--- config.mk ---
export PLATFORM = ihp-sg13g2
export DESIGN_NAME = gray_updn_cnt
export DESIGN_NICKNAME = d
export VERILOG_FILES = /design/src/rtl/gray_updn_cnt.sv
export SDC_FILE = /design/constraint.sdc
export NUM_CORES = 1
export LEC_CHECK = 0
export BUFFER_PORTS_ARGS = -buffer_cell sg13g2_buf_2
export CORE_AREA = 20 20 83 86
export DETAILED_ROUTE_END_ITERATION = 6
export DIE_AREA = 0 0 103 106
export HOLD_SLACK_MARGIN = 0.1
export PLACE_DENSITY = 0.44
export SLEW_MARGIN = 0
export SYNTH_ARGS = -nofsm -noshare
export SYNTH_HDL_FRONTEND = slang
export SYNTH_SLANG_ARGS = --single-unit
--- constraint.sdc ---
create_clock -name clk -period 2.6 [get_ports clk]
set_input_delay 0 -clock clk [delete_from_list [all_inputs] [get_ports clk]]
set_output_delay 0 -clock clk [all_outputs]
set_load 0.05 [all_outputs]
--- src/rtl/gray_updn_cnt.sv ---
// Up/down counter with registered binary and Gray outputs, optional saturation,
// and a Gray-coded load path enabled by defining GRAY_UPDN_CNT_LOAD_EN.
module gray_updn_cnt #(
  parameter int unsigned N       = 4,
  parameter int unsigned RST_VAL = 0,
  parameter bit          SAT     = 1'b0
) (
  input  logic         clk,
  input  logic         rstp,
  input  logic         en,
  input  logic         dir,
  input  logic         ld,
  input  logic [N-1:0] ld_gray,
  output logic [N-1:0] out,
  output logic [N-1:0] bin,
  output logic         at_max,
  output logic         at_min,
  output logic         wrap
);

  localparam logic [N-1:0] RST_BIN = N'(RST_VAL);
  localparam logic [N-1:0] ONE     = {{(N-1){1'b0}}, 1'b1};

  function automatic logic [N-1:0] to_gray(input logic [N-1:0] b);
    return b ^ (b >> 1);
  endfunction

`ifdef GRAY_UPDN_CNT_LOAD_EN
  function automatic logic [N-1:0] to_bin(input logic [N-1:0] g);
    logic [N-1:0] b;
    b[N-1] = g[N-1];
    for (int unsigned i = 1; i < N; i++) begin
      b[N-1-i] = b[N-i] ^ g[N-1-i];
    end
    return b;
  endfunction
`else
  logic unused_load;
  assign unused_load = ^{ld, ld_gray};
`endif

  logic [N-1:0] nxt;
  logic         nxt_wrap;

  always_comb begin
    nxt      = bin;
    nxt_wrap = 1'b0;
    if (en) begin
      if (dir) begin
        if (bin == '1) begin
          if (!SAT) begin
            nxt      = '0;
            nxt_wrap = 1'b1;
          end
        end else begin
          nxt = bin + ONE;
        end
      end else begin
        if (bin == '0) begin
          if (!SAT) begin
            nxt      = '1;
            nxt_wrap = 1'b1;
          end
        end else begin
          nxt = bin - ONE;
        end
      end
    end
`ifdef GRAY_UPDN_CNT_LOAD_EN
    // Load overrides counting; the loaded Gray word is registered verbatim.
    if (ld) begin
      nxt      = to_bin(ld_gray);
      nxt_wrap = 1'b0;
    end
`endif
  end

  always_ff @(posedge clk) begin
    if (rstp) begin
      bin    <= RST_BIN;
      out    <= to_gray(RST_BIN);
      at_max <= (RST_BIN == '1);
      at_min <= (RST_BIN == '0);
      wrap   <= 1'b0;
    end else begin
      bin    <= nxt;
      out    <= to_gray(nxt);
      at_max <= (nxt == '1);
      at_min <= (nxt == '0);
      wrap   <= nxt_wrap;
    end
  end

endmodule
Word-level counts from Yosys, hierarchy flattened

Cells that the tools add are included.

Logic and storage cells: 21
Input bits: 9
Output and inout port bits: 11
Register bits: 11

Reductions and logical operators: 3
Muxes and demuxes: 7
Equal/unequal tests: 2
Bitwise logic cells: 2
$add $sub $neg: 2

Operator list:

| operator              | number |
|---|---|
| $mux W4               | 4 |
| $eq A4 B4 Y1 const B  | 2 |
| $logic_not A4 Y1      | 2 |
| $add A4 B1 Y4 const B | 1 |
| $sub A4 B1 Y4 const B | 1 |
| $xor A4 B3 Y4         | 1 |
| $mux W1               | 3 |
| $reduce_or A2 Y1      | 1 |
| $not A1 Y1            | 1 |

Depth between registers and ports, before layout

Gate-level depths: netlist of the first run.

Depth in word-level cells: 5
Mapped depth: 5

Least setup slack after synthesis of the first run

Ideal clock, no wire load.

Kind: reg-to-reg
Start point: reg bin[2]
End point: reg at_max
Library setup time: 0.116 ns
Period minus slack after synthesis: 1.050 ns
Path slack: 1.550 ns
Buffers on the path: 0
Stages on the path, launching flop included: 5
Arrival: 0.934 ns
Cells stage by stage: dfrbpq_1 -> and4_2 -> o21ai_1 -> mux2_1 -> and2_1

Word-level cells in the longest chain between the ends: 5
Elaborated cells between the ends (all ways): 9

Ends and longest elaborated chain:

| what                                        | RTL line | source |
|---|---|---|
| start, declared                             | 15       | `output logic [N-1:0] bin,` |
| start signal, assigned                      | 86       | `bin <= nxt;` |
| $sub A4 B1 Y4, or another cell as far along | 65       | `nxt = bin - ONE;` |
| $mux W4 (on tied branches)                  | 59, 50   |  |
| $mux W4                                     | 49       | `if (dir) begin` |
| $mux W4 *                                   | 48       | `if (en) begin` |
| $eq A4 B4 Y1 *                              | 88       | `at_max <= (nxt == '1);` |
| end signal, assigned                        | 82       | `at_max <= (RST_BIN == '1);` |
| end signal, assigned                        | 88       |  |
| end, declared                               | 16       | `output logic at_max,` |

Every way passes the cells marked *; elsewhere a longest branch is shown, timed or not.
A chain may end at the register's enable or synchronous reset.

Worst setup path after layout of the first run

Start point: reg bin[1]
End point: reg out[2]

Word-level cells in the longest chain between the ends: 5
Elaborated cells between the ends (all ways): 9

Ends and longest elaborated chain:

| what                                        | RTL line | source |
|---|---|---|
| $sub A4 B1 Y4, or another cell as far along | 65       |  |
| $mux W4 (on tied branches)                  | 59, 50   |  |
| $mux W4 *                                   | 49       |  |
| $mux W4 *                                   | 48       |  |
| $xor A4 B3 Y4 *                             | 25       | `return b ^ (b >> 1);` |
| end signal, assigned                        | 81       | `out <= to_gray(RST_BIN);` |
| end signal, assigned                        | 87       | `out <= to_gray(nxt);` |
| end, declared                               | 14       | `output logic [N-1:0] out,` |

Marks and branches as above.

==> results of run 1 <==
==> final cells by class <==
| type | count | area (µm²) |
|---|---|---|
| inverter | 4 | 21.8 |
| fill | 257 | 2500 |
| sequential | 10 | 490 |
| clock buffer | 3 | 27.2 |
| multi-input combinational | 44 | 464 |
| tie | 10 | 72.6 |
| timing repair buffer | 21 | 196 |
==> final timing paths <==
kind,to,slack [ps],from
worst max register to register,out[2],1610,bin[1]
worst max-delay path,out[2],1610,bin[1]
worst min-delay path,bin[2],170,dir
worst min register to register,wrap,390,out[3]
==> critical path, stage by stage, from the launching register on <==
cell and delay (ps):
dfrbpq_1 250, buf_1 180, nor2_1 80, a21oi_1 80, o21ai_1 120, mux2_1 180
==> through the flow <==
stage | util | setup slack [ps] | area (µm²)
final | 0.337 | 1610 | 1270
after global routing | 0.337 | 1540 | 1270
after CTS | 0.337 | 1610 | 1270
after detailed placement | 0.321 | 1620 | 1210
after global placement | 0.321 | 1630 | 1210
after floorplan | - | 1550 | 1110
==> cells in the final DEF (no fill, tap or decap) <==
master / n
xor2_1: 1
nand4_1: 1
inv_1: 4
nand3_1: 2
o21ai_1: 6
nor2_1: 8
nor4_2: 1
nand2b_1: 2
xnor2_1: 4
dlygate4sd3_1: 2
a21oi_1: 4
nand2_1: 1
a22oi_1: 2
or3_1: 1
and2_1: 1
buf_2: 17
and4_2: 1
buf_1: 5
mux2_1: 2
dfrbpq_1: 10
tiehi: 10
nor3_1: 3
a21o_1: 1
nor2b_1: 2
and3_1: 1
==> power by group through the flow <==
stage | Clock [mW] | Sequential (mW) | Combinational [mW]
2_1_floorplan | 0 | 0.258 | 0.0398
5_1_grt | 0.0642 | 0.232 | 0.0901
6_report | 0.0557 | 0.231 | 0.0829
4_1_cts | 0.0592 | 0.231 | 0.0845
3_3_place_gp | 0 | 0.235 | 0.0820
3_5_place_dp | 0 | 0.235 | 0.0824
==> sequential cells by signal, indices dropped and copies added (netlist names) <==
signal,count
bin,3
at_min,1
at_max,1
wrap,1
out,4
==> cells by family after synthesis <==
family,after synthesis
AOI/OAI and AO/OA,13
DFF,10
xor gates and xnor gates,5
other,1
muxes,2
and+or+nand+nor,24
buffers and inverters,9
==> routing by layer <==
metal	GRT usage	part of all wire	vias to the layer above
Metal5	0	0	-
Metal1	-	-	269
Metal3	0.0385	0.45	0
Metal4	0	0	0
Metal2	0.0639	0.55	187
==> flow_summary.yaml, run 1 <==
timing:
  finalClockSkew_ps: 2.07
  worst_slew_pin_slew_ps: 168
  hold_viol_final: 0
  layout_min_cycle_time_ps: 988
  slew_headroom: 0.933
  setup_tns_ps: 0
  hold_slack_ps: 171
  max_freq_mhz: 1010
  fin_crit_sh: 0.380
  rsz0062_at_grt: "no"
  setup_violations: 0
  drv_fanout: 0
  slew_viol_final: 0
drt:
  route.detailed.drc: 0
  post_drt_wl_per_cell_um: 19.5
  drtIter0Drc: 21
  dr_total_vias: 456
  dr_wl_metal3_um: 802
  vias_per_cell: 4.96
  drtAntennaViolNets: 0
  first_pass_iters: 2
  drt-total-wl_mm: 1.80
  wl_metal2_um: 996
  metal4_length_um: 0
logic_synthesis:
  ys_types: 26
  yosys.area.top_type: "dfrbpq_1"
  synth-xor-area-share: 0.0694
  syn_area_um2: 1050
  synthSimpleGateAreaFrac: 0.221
  yosys.area.top_type_share: 0.469
  synthTopCellsByArea: "dfrbpq_1, nor2_1, xnor2_1"
  synthMuxAreaShare: 0.0347
  yosysMostFrequentCell: "dfrbpq_1"
  synth_comb_area_leader: "simple AND/OR/NAND/NOR gates"
  ys.warnings.count: 1
  ys_seq_area_frac: 0.469
  synth_commonest_cells: "dfrbpq_1, nor2_1, o21ai_1"
  syn_inst: 64
  synth_compound_area_frac: 0.120
  synth_ff_type: "dfrbpq_1"
  avgSynthCellArea_um2: 16.3
  synth-seq-cells: 10
final_layout:
  nets: 103
  area.growth.synth_to_final_pct: 21.7
  diodes: 0
  final_cells: 92
  drive_above_1_share: 0.207
global_routing:
  grt_overflow_total: 0
  antenna_found_initial: 0
  first_global_vias: 483
  grt_max_degree: 9
  grt_first_pass_wirelength_mm: 2.89
  gr-usage-all-layers: 0.0247
clock_network:
  cts_hold_buf: 2
  clk_pin_slew_ps: 60
  cts_resized: 0
  cts_buffer_depth: 2
  clock-sinks: 10
  cts_root_buf: "buf_2"
  postCtsSetupBuffers: 0
  numCtsBuffers: 3
  clk_latency_ps: 160
  h-tree-depth: 1
  cts_tree: "done"
pwr:
  p_seq_frac: 0.625
  power_frac_clock: 0.151
  leakagePower_nw: 160
  total_power_mw: 0.370
  power_frac_comb: 0.224
  ir_drop_mv: 0.769
  switching_share: 0.251
  p_per_area_nw_per_um2: 291
  p_int_mw: 0.277
  power.switching_mw: 0.0927
hold_path:
  min_path_cells: 5
  min_path_type: "input pin to flip-flop"
critical_path:
  cp_data_arrival_time_ps: 1040
  startpoint_type: "flip-flop"
  cp-end-kind: "flip-flop"
  crit_fanout: 8
  path_class: "flip-flop to flip-flop"
  cp.required_ps: 2650
  reg2regPathDepth: 5
flow_run:
  max_cap_viol_count: 0
placement:
  dp_hpwl_mm: 1.39
  place_inst: 87
  gp_congestion: 0.487
  port_buffers: 14
die:
  taps: 0
  die-area_um2: 10900
  start_util: 0.277
  dieHeight_um: 106
  fp.dieW_um: 103
  rows: 16
  core-area_um2: 3770
  ios: 20
run_status:
  outcome: "finished clean"
Note: power is estimated with default switching activity, not from simulation.
==> run 2: changes to the inputs <==
==> constraint.sdc (replaced) <==
create_clock -name clk -period 1 [get_ports clk]
set_input_delay 0 -clock clk [delete_from_list [all_inputs] [get_ports clk]]
set_output_delay 0 -clock clk [all_outputs]
set_load 0.05 [all_outputs]
==> run 2 against run 1 <==
- non-clock buffer count stayed put
- final area up 1.7%
- register-to-register slack got worse by 1500 ps
- critical path depth down 1
- clock power rose to 2.8 times the previous value
- count of clock-buffer cells in the layout up 1
- highest routed layer is now Metal4
==> flow_summary.yaml, run 2 (synthesis gave the netlist of run 1 again) <==
drt:
  post_drt_wl_per_cell_um: 19.1
  dr_wl_metal3_um: 763
  vias_per_cell: 4.77
  drtIter0Drc: 39
  wl_metal2_um: 996
  route.detailed.drc: 0
  metal4_length_um: 14
  dr_total_vias: 444
  drt-total-wl_mm: 1.78
  drtAntennaViolNets: 0
  first_pass_iters: 4
global_routing:
  grt_first_pass_wirelength_mm: 2.88
  grt_overflow_total: 0
  first_global_vias: 468
  gr-usage-all-layers: 0.0246
  antenna_found_initial: 0
  grt_max_degree: 9
clock_network:
  cts_buffer_depth: 2
  numCtsBuffers: 3
  clk_latency_ps: 160
  postCtsSetupBuffers: 0
  clk_pin_slew_ps: 60
  clock-sinks: 10
  cts_resized: 0
  h-tree-depth: 1
  cts_tree: "done"
  cts_hold_buf: 2
  cts_root_buf: "buf_2"
final_layout:
  reg.largest.list: "out: 4 flops, bin: 3 flops"
  diodes: 0
  largest_register: "out"
  area.growth.synth_to_final_pct: 23.8
  fin_area_um2: 1290
  largest_reg_flops: 4
  nets: 103
  drive_above_1_share: 0.258
  final_cells: 93
  final_common_cell: "buf_2"
  layout_common_cells: "buf_2, tiehi, nor2_1"
timing:
  finalClockSkew_ps: 3.37
  max_freq_mhz: 1110
  fin_crit_sh: 0.905
  setup_tns_ps: 0
  setup_violations: 0
  layout_min_cycle_time_ps: 905
  slew_viol_final: 0
  worst_slew_pin_slew_ps: 142
  slew_headroom: 0.944
  drv_fanout: 0
  rsz0062_at_grt: "no"
  hold_viol_final: 0
placement:
  dp_hpwl_mm: 1.40
  place_inst: 87
  gp_congestion: 0.484
  place_area_um2: 1230
  port_buffers: 14
run_status:
  outcome: "finished clean"
critical_path:
  path_class: "flip-flop to flip-flop"
  cp_data_arrival_time_ps: 950
  startpoint_type: "flip-flop"
  cp.required_ps: 1050
  reg2reg_slack_ps: 100
  cp-end-kind: "flip-flop"
  crit_fanout: 8
flow_run:
  max_cap_viol_count: 0
hold_path:
  min_path_type: "input pin to flip-flop"
die:
  fp.dieW_um: 103
  die-area_um2: 10900
  ios: 20
  dieHeight_um: 106
  start_util: 0.277
  taps: 0
  core-area_um2: 3770
  rows: 16
pwr:
  ir_drop_mv: 2.65
  p_per_area_nw_per_um2: 756
  leakagePower_nw: 158
==> run 2: changes by cell type in the layout (fill, tap and decap cells not counted), sizes merged <==
cell  change
buf       +1
==> run 2: layout make-up <==
| class | count | area, µm² |
|---|---|---|
| fillers | 262 | 2480 |
| repair buffers | 21 | 205 |
| flip-flops and latches | 10 | 495 |
| multi-input cells | 44 | 464 |
| clock buffers | 4 | 34.5 |
| tie cells | 10 | 72.6 |
| inverters | 4 | 21.8 |
==> run 2: power by group <==
| part | switching, mW | internal, mW |
|---|---|---|
| Sequential | 0.0188 | 0.588 |
| Combinational | 0.138 | 0.0797 |
| Clock | 0.0828 | 0.0708 |
==> run 2: metrics by stage <==
| stage | setup WS, ps | power (mW) | utilization | hold WS [ps] |
|---|---|---|---|---|
| after floorplan | 77.5 | 0.778 | - | 128 |
| after global placement | 124 | 0.832 | 0.325 | 187 |
| after detailed placement | 114 | 0.833 | 0.325 | 194 |
| after CTS | 89.5 | 0.991 | 0.343 | 175 |
| after global routing | 20.3 | 1.03 | 0.343 | 187 |
| final | 95.2 | 0.978 | 0.343 | 184 |
==> run 2: final timing paths <==
path / cells after the start / from / to
setup / recovery: 4 / bin[1] / at_max
hold reg to reg: 2 / out[3] / wrap
setup reg to reg: 4 / bin[1] / at_max
hold / removal: 4 / dir / wrap
==> run 2: critical path, cell delays in order, from the launching register on <==
cell      delay [ps]
dfrbpq_2         240
and4_2           210
o21ai_1           90
mux2_1           170
and2_1            90
==> run 2: metal layers <==
| layer | share of wire | global-route usage |
|---|---|---|
| Metal5 | 0 | 0 |
| Metal2 | 0.56 | 0.0644 |
| Metal4 | 0.0079 | 0 |
| Metal3 | 0.43 | 0.0379 |
==> run 3: changes to the inputs <==
--- a/config.mk
+++ b/config.mk
@@ -7,6 +7,7 @@
 export LEC_CHECK = 0
 export BUFFER_PORTS_ARGS = -buffer_cell sg13g2_buf_2
 export CORE_AREA = 20 20 83 86
+export CTS_BUF_LIST = sg13g2_buf_4 sg13g2_buf_8
 export DETAILED_ROUTE_END_ITERATION = 6
 export DIE_AREA = 0 0 103 106
 export HOLD_SLACK_MARGIN = 0.1
==> run 3 against run 2 <==
- count of clock-buffer cells in the layout decreased by 1
- critical endpoint unchanged
- utilization is 0.38 points higher
- setup slack improved by 9.7 ps
- largest power group unchanged
- non-clock buffer count unchanged
- worst hold slack got worse by 1.4 ps
==> flow_summary.yaml, run 3 (synthesis gave the netlist of run 1 again) <==
die:
  start_util: 0.277
  fp.dieW_um: 103
  rows: 16
  ios: 20
  taps: 0
  die-area_um2: 10900
  core-area_um2: 3770
  dieHeight_um: 106
drt:
  route.detailed.drc: 0
  metal4_length_um: 46
  drtAntennaViolNets: 0
  post_drt_wl_per_cell_um: 19.1
  dr_total_vias: 452
  drt-total-wl_mm: 1.78
  first_pass_iters: 2
  vias_per_cell: 4.86
  dr_wl_metal3_um: 742
  drtIter0Drc: 26
  wl_metal2_um: 990
pwr:
  p_per_area_nw_per_um2: 784
  power.switching_mw: 0.241
  p_seq_frac: 0.594
  p_int_mw: 0.783
  ir_drop_mv: 2.66
  power_frac_clock: 0.193
  leakagePower_nw: 157
  switching_share: 0.236
  total_power_mw: 1.02
  power_frac_comb: 0.213
timing:
  fin_crit_sh: 0.895
  rsz0062_at_grt: "no"
  worst_slew_pin_slew_ps: 150
  drv_fanout: 0
  max_freq_mhz: 1120
  slew_headroom: 0.940
  hold_viol_final: 0
  hold_slack_ps: 182
  setup_violations: 0
  setup_tns_ps: 0
  layout_min_cycle_time_ps: 895
  finalClockSkew_ps: 2.08
  slew_viol_final: 0
hold_path:
  min_path_type: "input pin to flip-flop"
global_routing:
  grt_first_pass_wirelength_mm: 2.83
  grt_overflow_total: 0
  first_global_vias: 469
  grt_max_degree: 9
  gr-usage-all-layers: 0.0249
  antenna_found_initial: 0
final_layout:
  diodes: 0
  n_fill_cell: 261
  largest_reg_flops: 4
  largest_register: "out"
  area.growth.synth_to_final_pct: 25.2
  nets: 103
  final_common_cell: "buf_2"
  layout_common_cells: "buf_2, tiehi, nor2_1"
  utilization: 0.347
  reg.largest.list: "out: 4 flops, bin: 3 flops"
  drive_above_1_share: 0.258
clock_network:
  cts_root_buf: "buf_4"
  h-tree-depth: 1
  clock-sinks: 10
  clk_latency_ps: 170
  cts_resized: 0
  cts_buffer_depth: 2
  numCtsBuffers: 3
  clk_pin_slew_ps: 40
  cts_tree: "done"
critical_path:
  path_cells: "and4_2 > o21ai_1 > mux2_1 > and2_1"
  cp_top_family: "simple AND/OR/NAND/NOR gates"
  path_class: "flip-flop to flip-flop"
  crit_slowest_cell: "dfrbpq_2"
  cp-end-kind: "flip-flop"
  slowest_delay_ps: 230
  crit_fanout: 8
  startpoint_type: "flip-flop"
  cp_data_arrival_time_ps: 950
  cp.required_ps: 1050
  critPathBufInv: 0
placement:
  gp_congestion: 0.484
  port_buffers: 14
  dp_hpwl_mm: 1.40
flow_run:
  max_cap_viol_count: 0
run_status:
  outcome: "finished clean"
## run 3: changes by cell type in the layout (fill, tap and decap cells not counted)
cell / before / now
buf_2: 18 / 15
inv_1: 4 / 5
buf_1: 4 / 3
buf_4: 1 / 4
## run 3: final cells by class
cell class                      count  area, µm²  area share
Sequential cell                    10        495       0.379
Multi-Input combinational cell     44        464       0.355
Timing Repair Buffer               21        205       0.157
Tie cell                           10       72.6      0.0555
Clock buffer                        3       43.5      0.0333
Inverter                            4       21.8      0.0166
Clock inverter                      1       5.44     0.00416
## run 3: path summary, 6_finish.rpt
check / slack, ps / cells after the start / startpoint / to
max: 100 / 4 / bin[1] / at_max
min: 180 / 4 / dir / wrap
max reg2reg: 100 / 4 / bin[1] / at_max
min reg2reg: 380 / 2 / out[3] / wrap
## run 3: metal layers
layer,track usage,share of wire
Metal3,0.0379,0.42
Metal4,0,0.026
Metal5,0,0
Metal2,0.0657,0.56
## run 3: power groups by stage
stage	Sequential [mW]	Clock, mW	Combinational (mW)
after floorplan	0.675	0	0.103
after global placement	0.616	0	0.216
after detailed placement	0.616	0	0.217
after CTS	0.609	0.210	0.222
after global routing	0.613	0.225	0.237
final	0.609	0.198	0.218
## run 3: worst register-to-register path: stages (launching register included)
cell      delay [ps]
dfrbpq_2         230
and4_2           210
o21ai_1           90
mux2_1           170
and2_1            90
## run 3: timing repair
action                    4_1_cts  5_1_grt
hold endpoints to repair        4        0
hold buffers                    2        0
setup buffers                   0        0
## run 3: stage by stage
step	std cells	cell area (µm²)	worst slack [ps]
floorplan	73	1120	77.5
global placement	87	1230	124
detailed placement	87	1230	114
CTS	93	1310	94.1
global route	93	1310	32.3
finish	93	1310	105
